<file path="config.mk">
export PLATFORM = asap7
export DESIGN_NAME = lock_status_display
export DESIGN_NICKNAME = d
export VERILOG_FILES = /design/src/rtl/lock_status_display.sv
export SDC_FILE = /design/constraint.sdc
export NUM_CORES = 1
export LEC_CHECK = 0
export ABC_AREA = 0
export BUFFER_PORTS_ARGS = -buffer_cell BUFx2_ASAP7_75t_R
export CORE_AREA = 1.5 1.5 18.3 10.2
export CORNER = BC
export DETAILED_ROUTE_END_ITERATION = 16
export DIE_AREA = 0 0 19.8 11.7
export GPL_ROUTABILITY_DRIVEN = 0
export HOLD_SLACK_MARGIN = 3.0
export PLACE_DENSITY = 0.79
export REMOVE_ABC_BUFFERS = 1
export SLEW_MARGIN = 40
export SYNTH_ARGS = -nofsm -noshare
export SYNTH_HDL_FRONTEND = slang
export SYNTH_SLANG_ARGS = --single-unit
</file>
<file path="constraint.sdc">
# times in ps, capacitances in fF
create_clock -name clock -period 402 [get_ports clock]
set_clock_uncertainty 15 [all_clocks]
set_input_delay 80.4 -clock clock [delete_from_list [all_inputs] [get_ports clock]]
set_output_delay 80.4 -clock clock [all_outputs]
set_load 5 [all_outputs]
</file>
<file path="src/rtl/lock_status_display.sv">
// Front-panel status controller for the password lock: result indication with
// self-generated blink rates, failure counting and a latched blocked state.
module lock_status_display #(
    parameter int CLK_HZ       = 50_000_000,
    parameter int FAST_HZ      = 5,
    parameter int SLOW_HZ      = 1,
    parameter int SHOW_SECONDS = 3,
    parameter int NUM_LEDR     = 18,
    parameter int NUM_LEDG     = 9,
    parameter int MAX_TRIALS   = 3
) (
    input  logic                clock,
    input  logic                resetn,
    input  logic                mode,
    input  logic                new_input,
    input  logic                result_valid,
    input  logic [1:0]          result,
    input  logic                clear_block,
    output logic [NUM_LEDR-1:0] ledr,
    output logic [NUM_LEDG-1:0] ledg,
    output logic [6:0]          hex_mode,
    output logic [6:0]          hex_trials,
    output logic [6:0]          hex_msg1,
    output logic [6:0]          hex_msg0,
    output logic                blocked
);

    localparam int FAST_HALF = CLK_HZ / (2 * FAST_HZ);
    localparam int SLOW_HALF = CLK_HZ / (2 * SLOW_HZ);
    localparam int SHOW_CYC  = CLK_HZ * SHOW_SECONDS;
    localparam int FW        = $clog2(MAX_TRIALS + 1);
    localparam int TW        = $clog2(SHOW_CYC + 1);
    localparam int FCW       = $clog2(FAST_HALF + 1);
    localparam int SCW       = $clog2(SLOW_HALF + 1);

    localparam logic [6:0] SEG_OFF = 7'b1111111;
    localparam logic [6:0] SEG_S   = 7'b0010010;
    localparam logic [6:0] SEG_U   = 7'b1000001;
    localparam logic [6:0] SEG_C   = 7'b1000110;
    localparam logic [6:0] SEG_ALL = 7'b0000000;

    typedef enum logic [2:0] {
        ST_IDLE      = 3'd0,
        ST_SHOW_OK   = 3'd1,
        ST_SHOW_FAIL = 3'd2,
        ST_SHOW_SET  = 3'd3,
        ST_BLOCKED   = 3'd4
    } state_t;

    // Active-low seven-segment glyph for a decimal digit.
    function automatic logic [6:0] seg_digit(input logic [3:0] d);
        logic [6:0] g;
        case (d)
            4'd0:    g = 7'b1000000;
            4'd1:    g = 7'b1111001;
            4'd2:    g = 7'b0100100;
            4'd3:    g = 7'b0110000;
            4'd4:    g = 7'b0011001;
            4'd5:    g = 7'b0010010;
            4'd6:    g = 7'b0000010;
            4'd7:    g = 7'b1111000;
            4'd8:    g = 7'b0000000;
            4'd9:    g = 7'b0010000;
            default: g = 7'b1111111;
        endcase
        return g;
    endfunction

    state_t          state_r, state_s;
    logic [FW-1:0]   fail_cnt_r, fail_cnt_s, fail_inc_s;
    logic [TW-1:0]   show_timer_r;
    logic [FCW-1:0]  fast_cnt_r;
    logic [SCW-1:0]  slow_cnt_r;
    logic            fast_phase_r, slow_phase_r;
    logic            mode_q_r;
    logic            enter_show_s, in_show_s, show_done_s, restart_s;
    logic            rv_ok_s, rv_fail_s, rv_set_s;

    assign restart_s   = new_input | (mode != mode_q_r);
    assign rv_ok_s     = result_valid & mode & (result == 2'b00);
    assign rv_fail_s   = result_valid & mode & (result == 2'b01);
    assign rv_set_s    = result_valid & ~mode & (result == 2'b10);
    assign fail_inc_s  = fail_cnt_r + FW'(1);
    assign show_done_s = (show_timer_r >= TW'(SHOW_CYC - 1));

    // Classify the current state as one of the timed result indications.
    always_comb begin
        in_show_s = 1'b0;
        case (state_r)
            ST_SHOW_OK, ST_SHOW_FAIL, ST_SHOW_SET: in_show_s = 1'b1;
            default:                               in_show_s = 1'b0;
        endcase
    end

    // Next-state and failure-count logic, events resolved in priority order.
    always_comb begin
        state_s      = state_r;
        fail_cnt_s   = fail_cnt_r;
        enter_show_s = 1'b0;
        case (state_r)
            ST_IDLE, ST_SHOW_OK, ST_SHOW_FAIL, ST_SHOW_SET: begin
                if (clear_block) begin
                    fail_cnt_s = {FW{1'b0}};
                end else if (rv_ok_s) begin
                    state_s      = ST_SHOW_OK;
                    fail_cnt_s   = {FW{1'b0}};
                    enter_show_s = 1'b1;
                end else if (rv_fail_s) begin
                    if (fail_inc_s == FW'(MAX_TRIALS)) begin
                        state_s    = ST_BLOCKED;
                        fail_cnt_s = FW'(MAX_TRIALS);
                    end else begin
                        state_s      = ST_SHOW_FAIL;
                        fail_cnt_s   = fail_inc_s;
                        enter_show_s = 1'b1;
                    end
                end else if (rv_set_s) begin
                    state_s      = ST_SHOW_SET;
                    enter_show_s = 1'b1;
                end else if (restart_s) begin
                    state_s = ST_IDLE;
                end else if (in_show_s && show_done_s) begin
                    state_s = ST_IDLE;
                end else begin
                    state_s = state_r;
                end
            end
            ST_BLOCKED: begin
                if (clear_block) begin
                    state_s    = ST_IDLE;
                    fail_cnt_s = {FW{1'b0}};
                end else begin
                    state_s = ST_BLOCKED;
                end
            end
            default: begin
                state_s    = ST_IDLE;
                fail_cnt_s = {FW{1'b0}};
            end
        endcase
    end

    // State, failure count and mode history registers.
    always_ff @(posedge clock or negedge resetn) begin
        if (!resetn) begin
            state_r    <= ST_IDLE;
            fail_cnt_r <= {FW{1'b0}};
            mode_q_r   <= 1'b0;
        end else begin
            state_r    <= state_s;
            fail_cnt_r <= fail_cnt_s;
            mode_q_r   <= mode;
        end
    end

    // Display hold timer; holds at its end value if a clear delays the exit.
    always_ff @(posedge clock or negedge resetn) begin
        if (!resetn) begin
            show_timer_r <= {TW{1'b0}};
        end else if (enter_show_s) begin
            show_timer_r <= {TW{1'b0}};
        end else if (in_show_s && !show_done_s) begin
            show_timer_r <= show_timer_r + TW'(1);
        end else if (in_show_s) begin
            show_timer_r <= show_timer_r;
        end else begin
            show_timer_r <= {TW{1'b0}};
        end
    end

    // Fast blink generator, restarted lit on every indication entry.
    always_ff @(posedge clock or negedge resetn) begin
        if (!resetn) begin
            fast_cnt_r   <= {FCW{1'b0}};
            fast_phase_r <= 1'b0;
        end else if (enter_show_s) begin
            fast_cnt_r   <= {FCW{1'b0}};
            fast_phase_r <= 1'b1;
        end else if (fast_cnt_r == FCW'(FAST_HALF - 1)) begin
            fast_cnt_r   <= {FCW{1'b0}};
            fast_phase_r <= ~fast_phase_r;
        end else begin
            fast_cnt_r   <= fast_cnt_r + FCW'(1);
        end
    end

    // Slow blink generator, restarted lit on every indication entry.
    always_ff @(posedge clock or negedge resetn) begin
        if (!resetn) begin
            slow_cnt_r   <= {SCW{1'b0}};
            slow_phase_r <= 1'b0;
        end else if (enter_show_s) begin
            slow_cnt_r   <= {SCW{1'b0}};
            slow_phase_r <= 1'b1;
        end else if (slow_cnt_r == SCW'(SLOW_HALF - 1)) begin
            slow_cnt_r   <= {SCW{1'b0}};
            slow_phase_r <= ~slow_phase_r;
        end else begin
            slow_cnt_r   <= slow_cnt_r + SCW'(1);
        end
    end

    // Indicator decode from registered state; only hex_mode sees an input.
    always_comb begin
        ledr       = {NUM_LEDR{1'b0}};
        ledg       = {NUM_LEDG{1'b0}};
        hex_msg1   = SEG_OFF;
        hex_msg0   = SEG_OFF;
        blocked    = 1'b0;
        hex_trials = seg_digit(4'(fail_cnt_r));
        case (state_r)
            ST_IDLE: begin
                ledr = {NUM_LEDR{1'b0}};
            end
            ST_SHOW_OK: begin
                ledg = {NUM_LEDG{fast_phase_r}};
            end
            ST_SHOW_FAIL: begin
                ledr = {NUM_LEDR{slow_phase_r}};
            end
            ST_SHOW_SET: begin
                hex_msg1 = SEG_S;
                hex_msg0 = SEG_U;
            end
            ST_BLOCKED: begin
                ledr    = {NUM_LEDR{1'b1}};
                ledg    = {NUM_LEDG{1'b1}};
                blocked = 1'b1;
            end
            default: begin
                ledr = {NUM_LEDR{1'b0}};
            end
        endcase
        if (state_r == ST_BLOCKED) begin
            hex_mode = SEG_ALL;
        end else if (mode) begin
            hex_mode = SEG_C;
        end else begin
            hex_mode = SEG_S;
        end
    end

endmodule

</file>
==> impl_metrics.env, run 1 <==
export IMPL_antenna_left=0
export IMPL_cp_num_buf_inv=2
export IMPL_grt_use_total_pct=6.34
export IMPL_vias_per_cell=7.25
export IMPL_path_clk_slew_ps=19
export IMPL_yosysTopAreaCell="DFFASRHQNx1"
export IMPL_crit_required_ps=307
export IMPL_status="complete, no violations"
export IMPL_final_nets=585
export IMPL_drive_gt1_share_pct=26.6
export IMPL_critical_path_class="flop to output pin"
export IMPL_num_rows=31
export IMPL_die_w_um=19.8
export IMPL_netlist_area_um2=68.9
export IMPL_path_delay_family="flip-flops"
export IMPL_critical_path_cell_chain="INVx1 > OR3x1 > OA21x2 > NOR2x1 > BUFx2"
export IMPL_drt_iter0_drc=174
export IMPL_first_pass_iters=3
export IMPL_yosysUniqueCellTypes=37
export IMPL_hold_class="primary input to flop"
export IMPL_die_h_um=11.7
export IMPL_dr_total_vias=4671
export IMPL_ctsResizeCount=0
export IMPL_reg2reg_slack_ps=92
export IMPL_arrival_ps=238
export IMPL_synth_seq_cells=84
export IMPL_worstSetupEndpointType="output pin"
export IMPL_hold_buffers=0
export IMPL_ir_drop_mv=3.09
export IMPL_postLayoutSetupSlackWorst_ps=68.1
export IMPL_synthCells=476
export IMPL_hold_viol=0
export IMPL_ctsRootBufferMaster="BUFx4"
export IMPL_period_minus_slack_ps=334
export IMPL_fmax_mhz=3000
export IMPL_grt_pass1_wl_mm=1.97
export IMPL_cellPowerDensity_mw_per_mm2=8090
export IMPL_syn2layout_area_growth_pct=11.3
export IMPL_die_area_um2=232
export IMPL_place_hpwl_um=872
export IMPL_cp_start_kind="flop"
export IMPL_grt_max_degree=85
export IMPL_setup_viol=0
export IMPL_total_power_w=0.000620
export IMPL_post_place_ws_ps=69.2
export IMPL_p_leak_nw=37.5
export IMPL_cts_buffers=9
export IMPL_cts_setup_buffers=0
export IMPL_tightestPinTransition_ps=171
export IMPL_grt_pass1_vias=4270
export IMPL_cts_tree="done"
export IMPL_clkSinkCount=84
export IMPL_syn_avg_cell_area_um2=0.145
export IMPL_ioPinCount=64
export IMPL_slew_headroom_pct=46.4
export IMPL_portBuffers=55
export IMPL_diodes=0
export IMPL_synth_area_leaders="DFFASRHQNx1, AND3x1, BUFx2, OAI21x1, OR3x1"
export IMPL_ys_seq_area_share_pct=46.2
export IMPL_post_route_period_util_pct=83.1
export IMPL_avgRoutedWirePerCell_um=1.86
export IMPL_final_max_slew_viol_count=0
export IMPL_yosys_warnings=1
export IMPL_clk_latency_ps=49
export IMPL_rsz0062_at_grt="no"
export IMPL_htree_levels=3
export IMPL_slowest_stage="DFFASRHQNx1"
export IMPL_max_stage_delay_ps=63
export IMPL_wl_mm=1.20
export IMPL_yosysTopAreaCellShare_pct=46.2
export IMPL_cp_max_fo=18
export IMPL_grt_ovfl_total=0
export IMPL_coreArea_um2=140
export IMPL_route_detailed_drc=0
export IMPL_start_util_pct=49.2
export IMPL_clockBufferDepth=2
export IMPL_max_cap_violations=0
-- area by class of cell --
type,instances,area [um2]
Timing Repair Buffer,59,4.48
Clock inverter,2,0.160
Tie cell,92,4.02
Tap cell,62,1.81
Clock buffer,14,1.81
Fill cell,714,63.4
Sequential cell,84,31.8
Inverter,30,1.31
Multi-Input combinational cell,301,31.2
-- power breakdown --
group          internal [W]  leakage [nW]  switching (W)  total (W)
Clock              0.000115          1.60       0.000106   0.000221
Sequential         0.000229          8.63      0.0000283   0.000258
Combinational     0.0000625          27.3      0.0000789   0.000141
Total              0.000407          37.5       0.000213   0.000620
-- sequential cells by signal (all words and copies together) (netlist names) --
signal and cells:
slow_cnt_r 25, show_timer_r 28, state_r 3, slow_phase_r 1
fast_phase_r 1, fast_cnt_r 23, fail_cnt_r 2, mode_q_r 1
-- worst register-to-register path, delay by kind of cell (launching register included) --
family                 cells  stage delay (ps)
flip-flops                 1               57
buffers and inverters      1               31
AO/OA/AOI/OAI              4              114
AND/OR/NAND/NOR            2               88
-- worst paths after layout --
path	start	to	depth (start not counted)
setup / recovery	state_r[2]	ledr[9]	5
max in group asynchronous	resetn	show_timer_r[1]	2
hold reg to reg	show_timer_r[17]	show_timer_r[17]	1
min in group asynchronous	resetn	fast_cnt_r[0]	2
hold / removal	mode	mode_q_r	1
setup reg to reg	show_timer_r[0]	show_timer_r[23]	7
-- synth_stat cells --
cell,count
OA21x2,8
OR3x1,31
AND3x1,49
BUFx3,2
NOR2x1,11
OR2x4,2
AND2x4,1
OA211x2,12
BUFx2,56
OR3x4,3
AND2x2,20
XNOR2x1,1
TIEHIx1,1
AO21x1,14
OR5x1,10
BUFx6f,1
XOR2x2,15
OR3x2,1
AOI211x1,4
AOI221x1,3
AOI21x1,8
OAI21x1,25
OR4x1,22
AO32x1,2
INVx1,30
AO33x2,1
AND4x1,6
NOR3x1,1
DFFASRHQNx1,84
TIELOx1,1
XNOR2x2,3
OAI22x1,1
NAND2x1,29
OR4x2,1
AO221x1,1
OR2x2,13
AND5x1,3
-- metal layers --
metal	vias to the layer above	part of all wire (%)	global-route usage (%)	routed length, um
M5	0	5.3	1.90	64
M1	1742	-	-	-
M6	0	0	0	0
M7	-	0	0	0
M3	266	50	12.9	605
M2	2592	36	14.1	432
M4	71	8.0	2.04	96
-- layout by cell type, fill, tap and decap left out, drive strengths merged, types with 10 or more instances in the layout --
cell type   n
AND2       21
AND3       49
AO21       14
BUF        73
DFFASRHQN  84
INV        32
NAND2      29
NOR2       11
OA211      12
OAI21      25
OR2        15
OR3        35
OR4        23
OR5        10
TIEHI      88
XOR2       15
-- kinds of logic (layout without fill, tap and decap cells) --
kind of cell,after synthesis,in the layout,share of synthesized area [%]
AO/OA/AOI/OAI,79,79,13.5
XOR/XNOR,19,19,4.44
other,2,92,0.127
buffers and inverters,89,105,8.30
AND/OR/NAND/NOR,203,203,27.4
flip-flops,84,84,46.2
-- stage by stage --
step | setup TNS [ps] | utilization (%) | area (um2) | cells | hold WS, ps
2_1_floorplan | -690 | - | 68.4 | 507 | 24.9
3_3_place_gp | 0 | 53.3 | 74.7 | 628 | 26.3
3_5_place_dp | 0 | 53.3 | 74.7 | 628 | 27.8
4_1_cts | 0 | 54.7 | 76.7 | 644 | 22.0
5_1_grt | 0 | 54.7 | 76.7 | 644 | 20.0
6_report | 0 | 54.7 | 76.7 | 644 | 22.7
(Power assumes the default switching activity.)
==> run 2, diff against run 1 <==
--- a/config.mk
+++ b/config.mk
@@ -5,15 +5,15 @@
 export SDC_FILE = /design/constraint.sdc
 export NUM_CORES = 1
 export LEC_CHECK = 0
-export ABC_AREA = 0
+export ABC_AREA = 1
 export BUFFER_PORTS_ARGS = -buffer_cell BUFx2_ASAP7_75t_R
-export CORE_AREA = 1.5 1.5 18.3 10.2
+export CORE_AREA = 1.5 1.5 19.3 10.7
 export CORNER = BC
 export DETAILED_ROUTE_END_ITERATION = 16
-export DIE_AREA = 0 0 19.8 11.7
+export DIE_AREA = 0 0 20.8 12.2
 export GPL_ROUTABILITY_DRIVEN = 0
 export HOLD_SLACK_MARGIN = 3.0
-export PLACE_DENSITY = 0.79
+export PLACE_DENSITY = 0.82
 export REMOVE_ABC_BUFFERS = 1
 export SLEW_MARGIN = 40
 export SYNTH_ARGS = -nofsm -noshare
==> constraint.sdc (replaced) <==
# times in ps, capacitances in fF
create_clock -name clock -period 300 [get_ports clock]
set_clock_uncertainty 15 [all_clocks]
set_input_delay 60 -clock clock [delete_from_list [all_inputs] [get_ports clock]]
set_output_delay 60 -clock clock [all_outputs]
set_load 5 [all_outputs]
==> run 2 against run 1 <==
  * Worst setup slack worse by 50 ps
  * Via count is 15% higher
  * Largest power group unchanged
  * Design area is 13% higher
==> impl_metrics.env, run 2 <==
export IMPL_status="complete, no violations"
export IMPL_critical_path_class="flop to output pin"
export IMPL_cts_buffers=9
export IMPL_m4WireLength_um=192
export IMPL_fmax_mhz=3540
export IMPL_die_area_um2=254
export IMPL_cts_tree="done"
export IMPL_synthCells=599
export IMPL_clockBufferDepth=2
export IMPL_crit_required_ps=225
export IMPL_arrival_ps=207
export IMPL_n_fill_cell=794
export IMPL_yosysTopAreaCell="DFFASRHQNx1"
export IMPL_final_max_slew_viol_count=0
export IMPL_synth_main_ff_cell="DFFASRHQNx1"
export IMPL_synth_seq_cells=84
export IMPL_vias_per_cell=6.91
export IMPL_dr_total_vias=5379
export IMPL_clk_latency_ps=49
export IMPL_cp_max_fo=9
export IMPL_slew_headroom_pct=65.5
export IMPL_cellPowerDensity_mw_per_mm2=9930
export IMPL_top_register="show_timer_r"
export IMPL_mostFrequentLayoutCell="TIEHIx1"
export IMPL_path_clk_slew_ps=20
export IMPL_async_flop_share_pct=100
export IMPL_max_cap_violations=0
export IMPL_setup_viol=0
export IMPL_tns_ps=0
export IMPL_cp_start_kind="flop"
export IMPL_reg2reg_slack_ps=48
export IMPL_drt_iter0_drc=133
export IMPL_yosysTopAreaCellShare_pct=40.7
export IMPL_ctsRootBufferMaster="BUFx4"
export IMPL_top_regs="show_timer_r x28, slow_cnt_r x25, fast_cnt_r x23"
export IMPL_r2r_end="slow_cnt_r[18]"
export IMPL_p_leak_nw=42.1
export IMPL_final_cell_mix="TIEHIx1, DFFASRHQNx1, INVx1"
export IMPL_avgRoutedWirePerCell_um=1.93
export IMPL_syn2layout_area_growth_pct=10.2
export IMPL_reg2reg_depth=10
export IMPL_hold_viol=0
export IMPL_tightestPinTransition_ps=110
export IMPL_synth_area_leaders="DFFASRHQNx1, NOR2x1, NAND2x1, BUFx2, AND3x1"
export IMPL_syn_avg_cell_area_um2=0.131
export IMPL_m3RoutedLength_um=664
export IMPL_htree_levels=3
export IMPL_netlist_area_um2=78.3
export IMPL_num_rows=33
export IMPL_start_util_pct=49.5
export IMPL_worstSetupEndpointType="output pin"
export IMPL_clkSinkCount=84
export IMPL_largest_register_ffs=28
export IMPL_coreArea_um2=158
export IMPL_fin_util_pct=54.5
export IMPL_drive_gt1_share_pct=23.4
export IMPL_route_detailed_drc=0
export IMPL_final_nets=717
export IMPL_yosys_warnings=1
export IMPL_diodes=0
export IMPL_first_pass_iters=3
export IMPL_yosysMostFrequentCell="DFFASRHQNx1"
export IMPL_antenna_left=0
export IMPL_ir_drop_mv=2.78
export IMPL_synth_commonest_cells="DFFASRHQNx1, INVx1, NOR2x1"
export IMPL_grt_max_degree=32
export IMPL_die_w_um=20.8
export IMPL_grt_pass1_wl_mm=2.43
export IMPL_grt_pass1_vias=4868
export IMPL_grt_ovfl_total=0
export IMPL_r2r_start="fail_cnt_r[0]"
export IMPL_hold_class="primary input to asynchronous set/reset pin"
export IMPL_grt_use_total_pct=7.28
export IMPL_ioPinCount=64
export IMPL_yosysUniqueCellTypes=34
export IMPL_period_minus_slack_ps=282
export IMPL_post_route_period_util_pct=94.1
export IMPL_m2_length_um=621
export IMPL_wl_mm=1.50
export IMPL_die_h_um=12.2
export IMPL_place_hpwl_mm=1.18
export IMPL_portBuffers=55
export IMPL_rsz0062_at_grt="no"
export IMPL_ys_seq_area_share_pct=40.7
==> run 2: cell types whose count changed in the layout (fill, tap and decap cells not counted), moves of 9 or more <==
| cell | before | now |
|---|---|---|
| NOR2x1 | 11 | 73 |
| INVx1 | 30 | 78 |
| NAND2x1 | 29 | 70 |
| OR3x1 | 31 | 1 |
| AOI21x1 | 8 | 23 |
| OR4x1 | 22 | 7 |
| OA211x2 | 12 | 0 |
| NOR3x1 | 1 | 10 |
==> run 2: power breakdown <==
part	total (W)	internal, W	switching (W)
sequential	0.000361	0.000321	0.0000394
combinational	0.000249	0.0000946	0.000155
clock	0.000247	0.0000983	0.000148
==> run 2: worst max path at each step <==
stage | startpoint | to | slack [ps] | cells past startpoint
6_report | state_r[2] | ledg[5] | 18 | 5
5_1_grt | state_r[2] | ledg[5] | 8 | 5
4_1_cts | state_r[2] | ledg[5] | 8 | 5
3_5_place_dp | mode | slow_cnt_r[18] | 20 | 10
3_3_place_gp | mode | slow_cnt_r[18] | 23 | 10
2_1_floorplan | state_r[2] | ledr[0] | -144 | 3
==> run 2: cells by family after synthesis <==
| family | Yosys count | share of synthesized area (%) |
|---|---|---|
| AND/OR/NAND/NOR | 274 | 34.0 |
| XOR/XNOR | 13 | 2.66 |
| AO/OA/AOI/OAI | 84 | 12.1 |
| flip-flops | 84 | 40.7 |
| other | 2 | 0.112 |
| buffers and inverters | 142 | 10.5 |
==> run 2: metal layers <==
layer	vias up	global-route usage (%)	share of wire [%]
M1	1992	-	-
M2	2974	18.6	41
M3	371	13.0	44
M4	42	2.88	13
M5	0	1.20	1.7
M6	0	0	0
M7	-	0	0
==> run 2: per-stage QoR <==
step,power [W],worst slack [ps],instance area [um2],cells,hold WS (ps)
final,0.000857,17.7,86.3,779,7.02
after global routing,0.000883,7.87,86.3,779,7.18
after CTS,0.000858,7.97,86.2,778,9.65
after detailed placement,0.000617,19.9,84.7,762,27.0
after global placement,0.000611,22.9,84.7,762,25.7
after floorplan,0.000562,-144,77.9,632,24.6
==> run 2: final cells by class <==
type,count,area [um2],area share [%]
multi-input combinational,371,38.2,44.2
clock buffer,11,1.17,1.35
tie,92,4.02,4.66
timing repair buffer,66,5.02,5.81
tap,66,1.92,2.23
sequential,84,31.8,36.9
inverter,85,3.85,4.46
clock inverter,4,0.306,0.355
==> run 2: repair_timing <==
item | CTS | global route
setup buffers | 0 | 1
gates cloned | 0 | 0
hold endpoints to repair | 1 | 0
setup endpoints to repair | 18 | 9
pin swaps | 0 | 0
hold buffers | 1 | 0
resized for setup | 1 | 0
==> run 2: critical path: stages (launching register included) <==
cell	delay, ps
DFFASRHQNx1	49
INVx1	13
BUFx3	19
NOR2x1	11
AO32x1	38
BUFx2	28
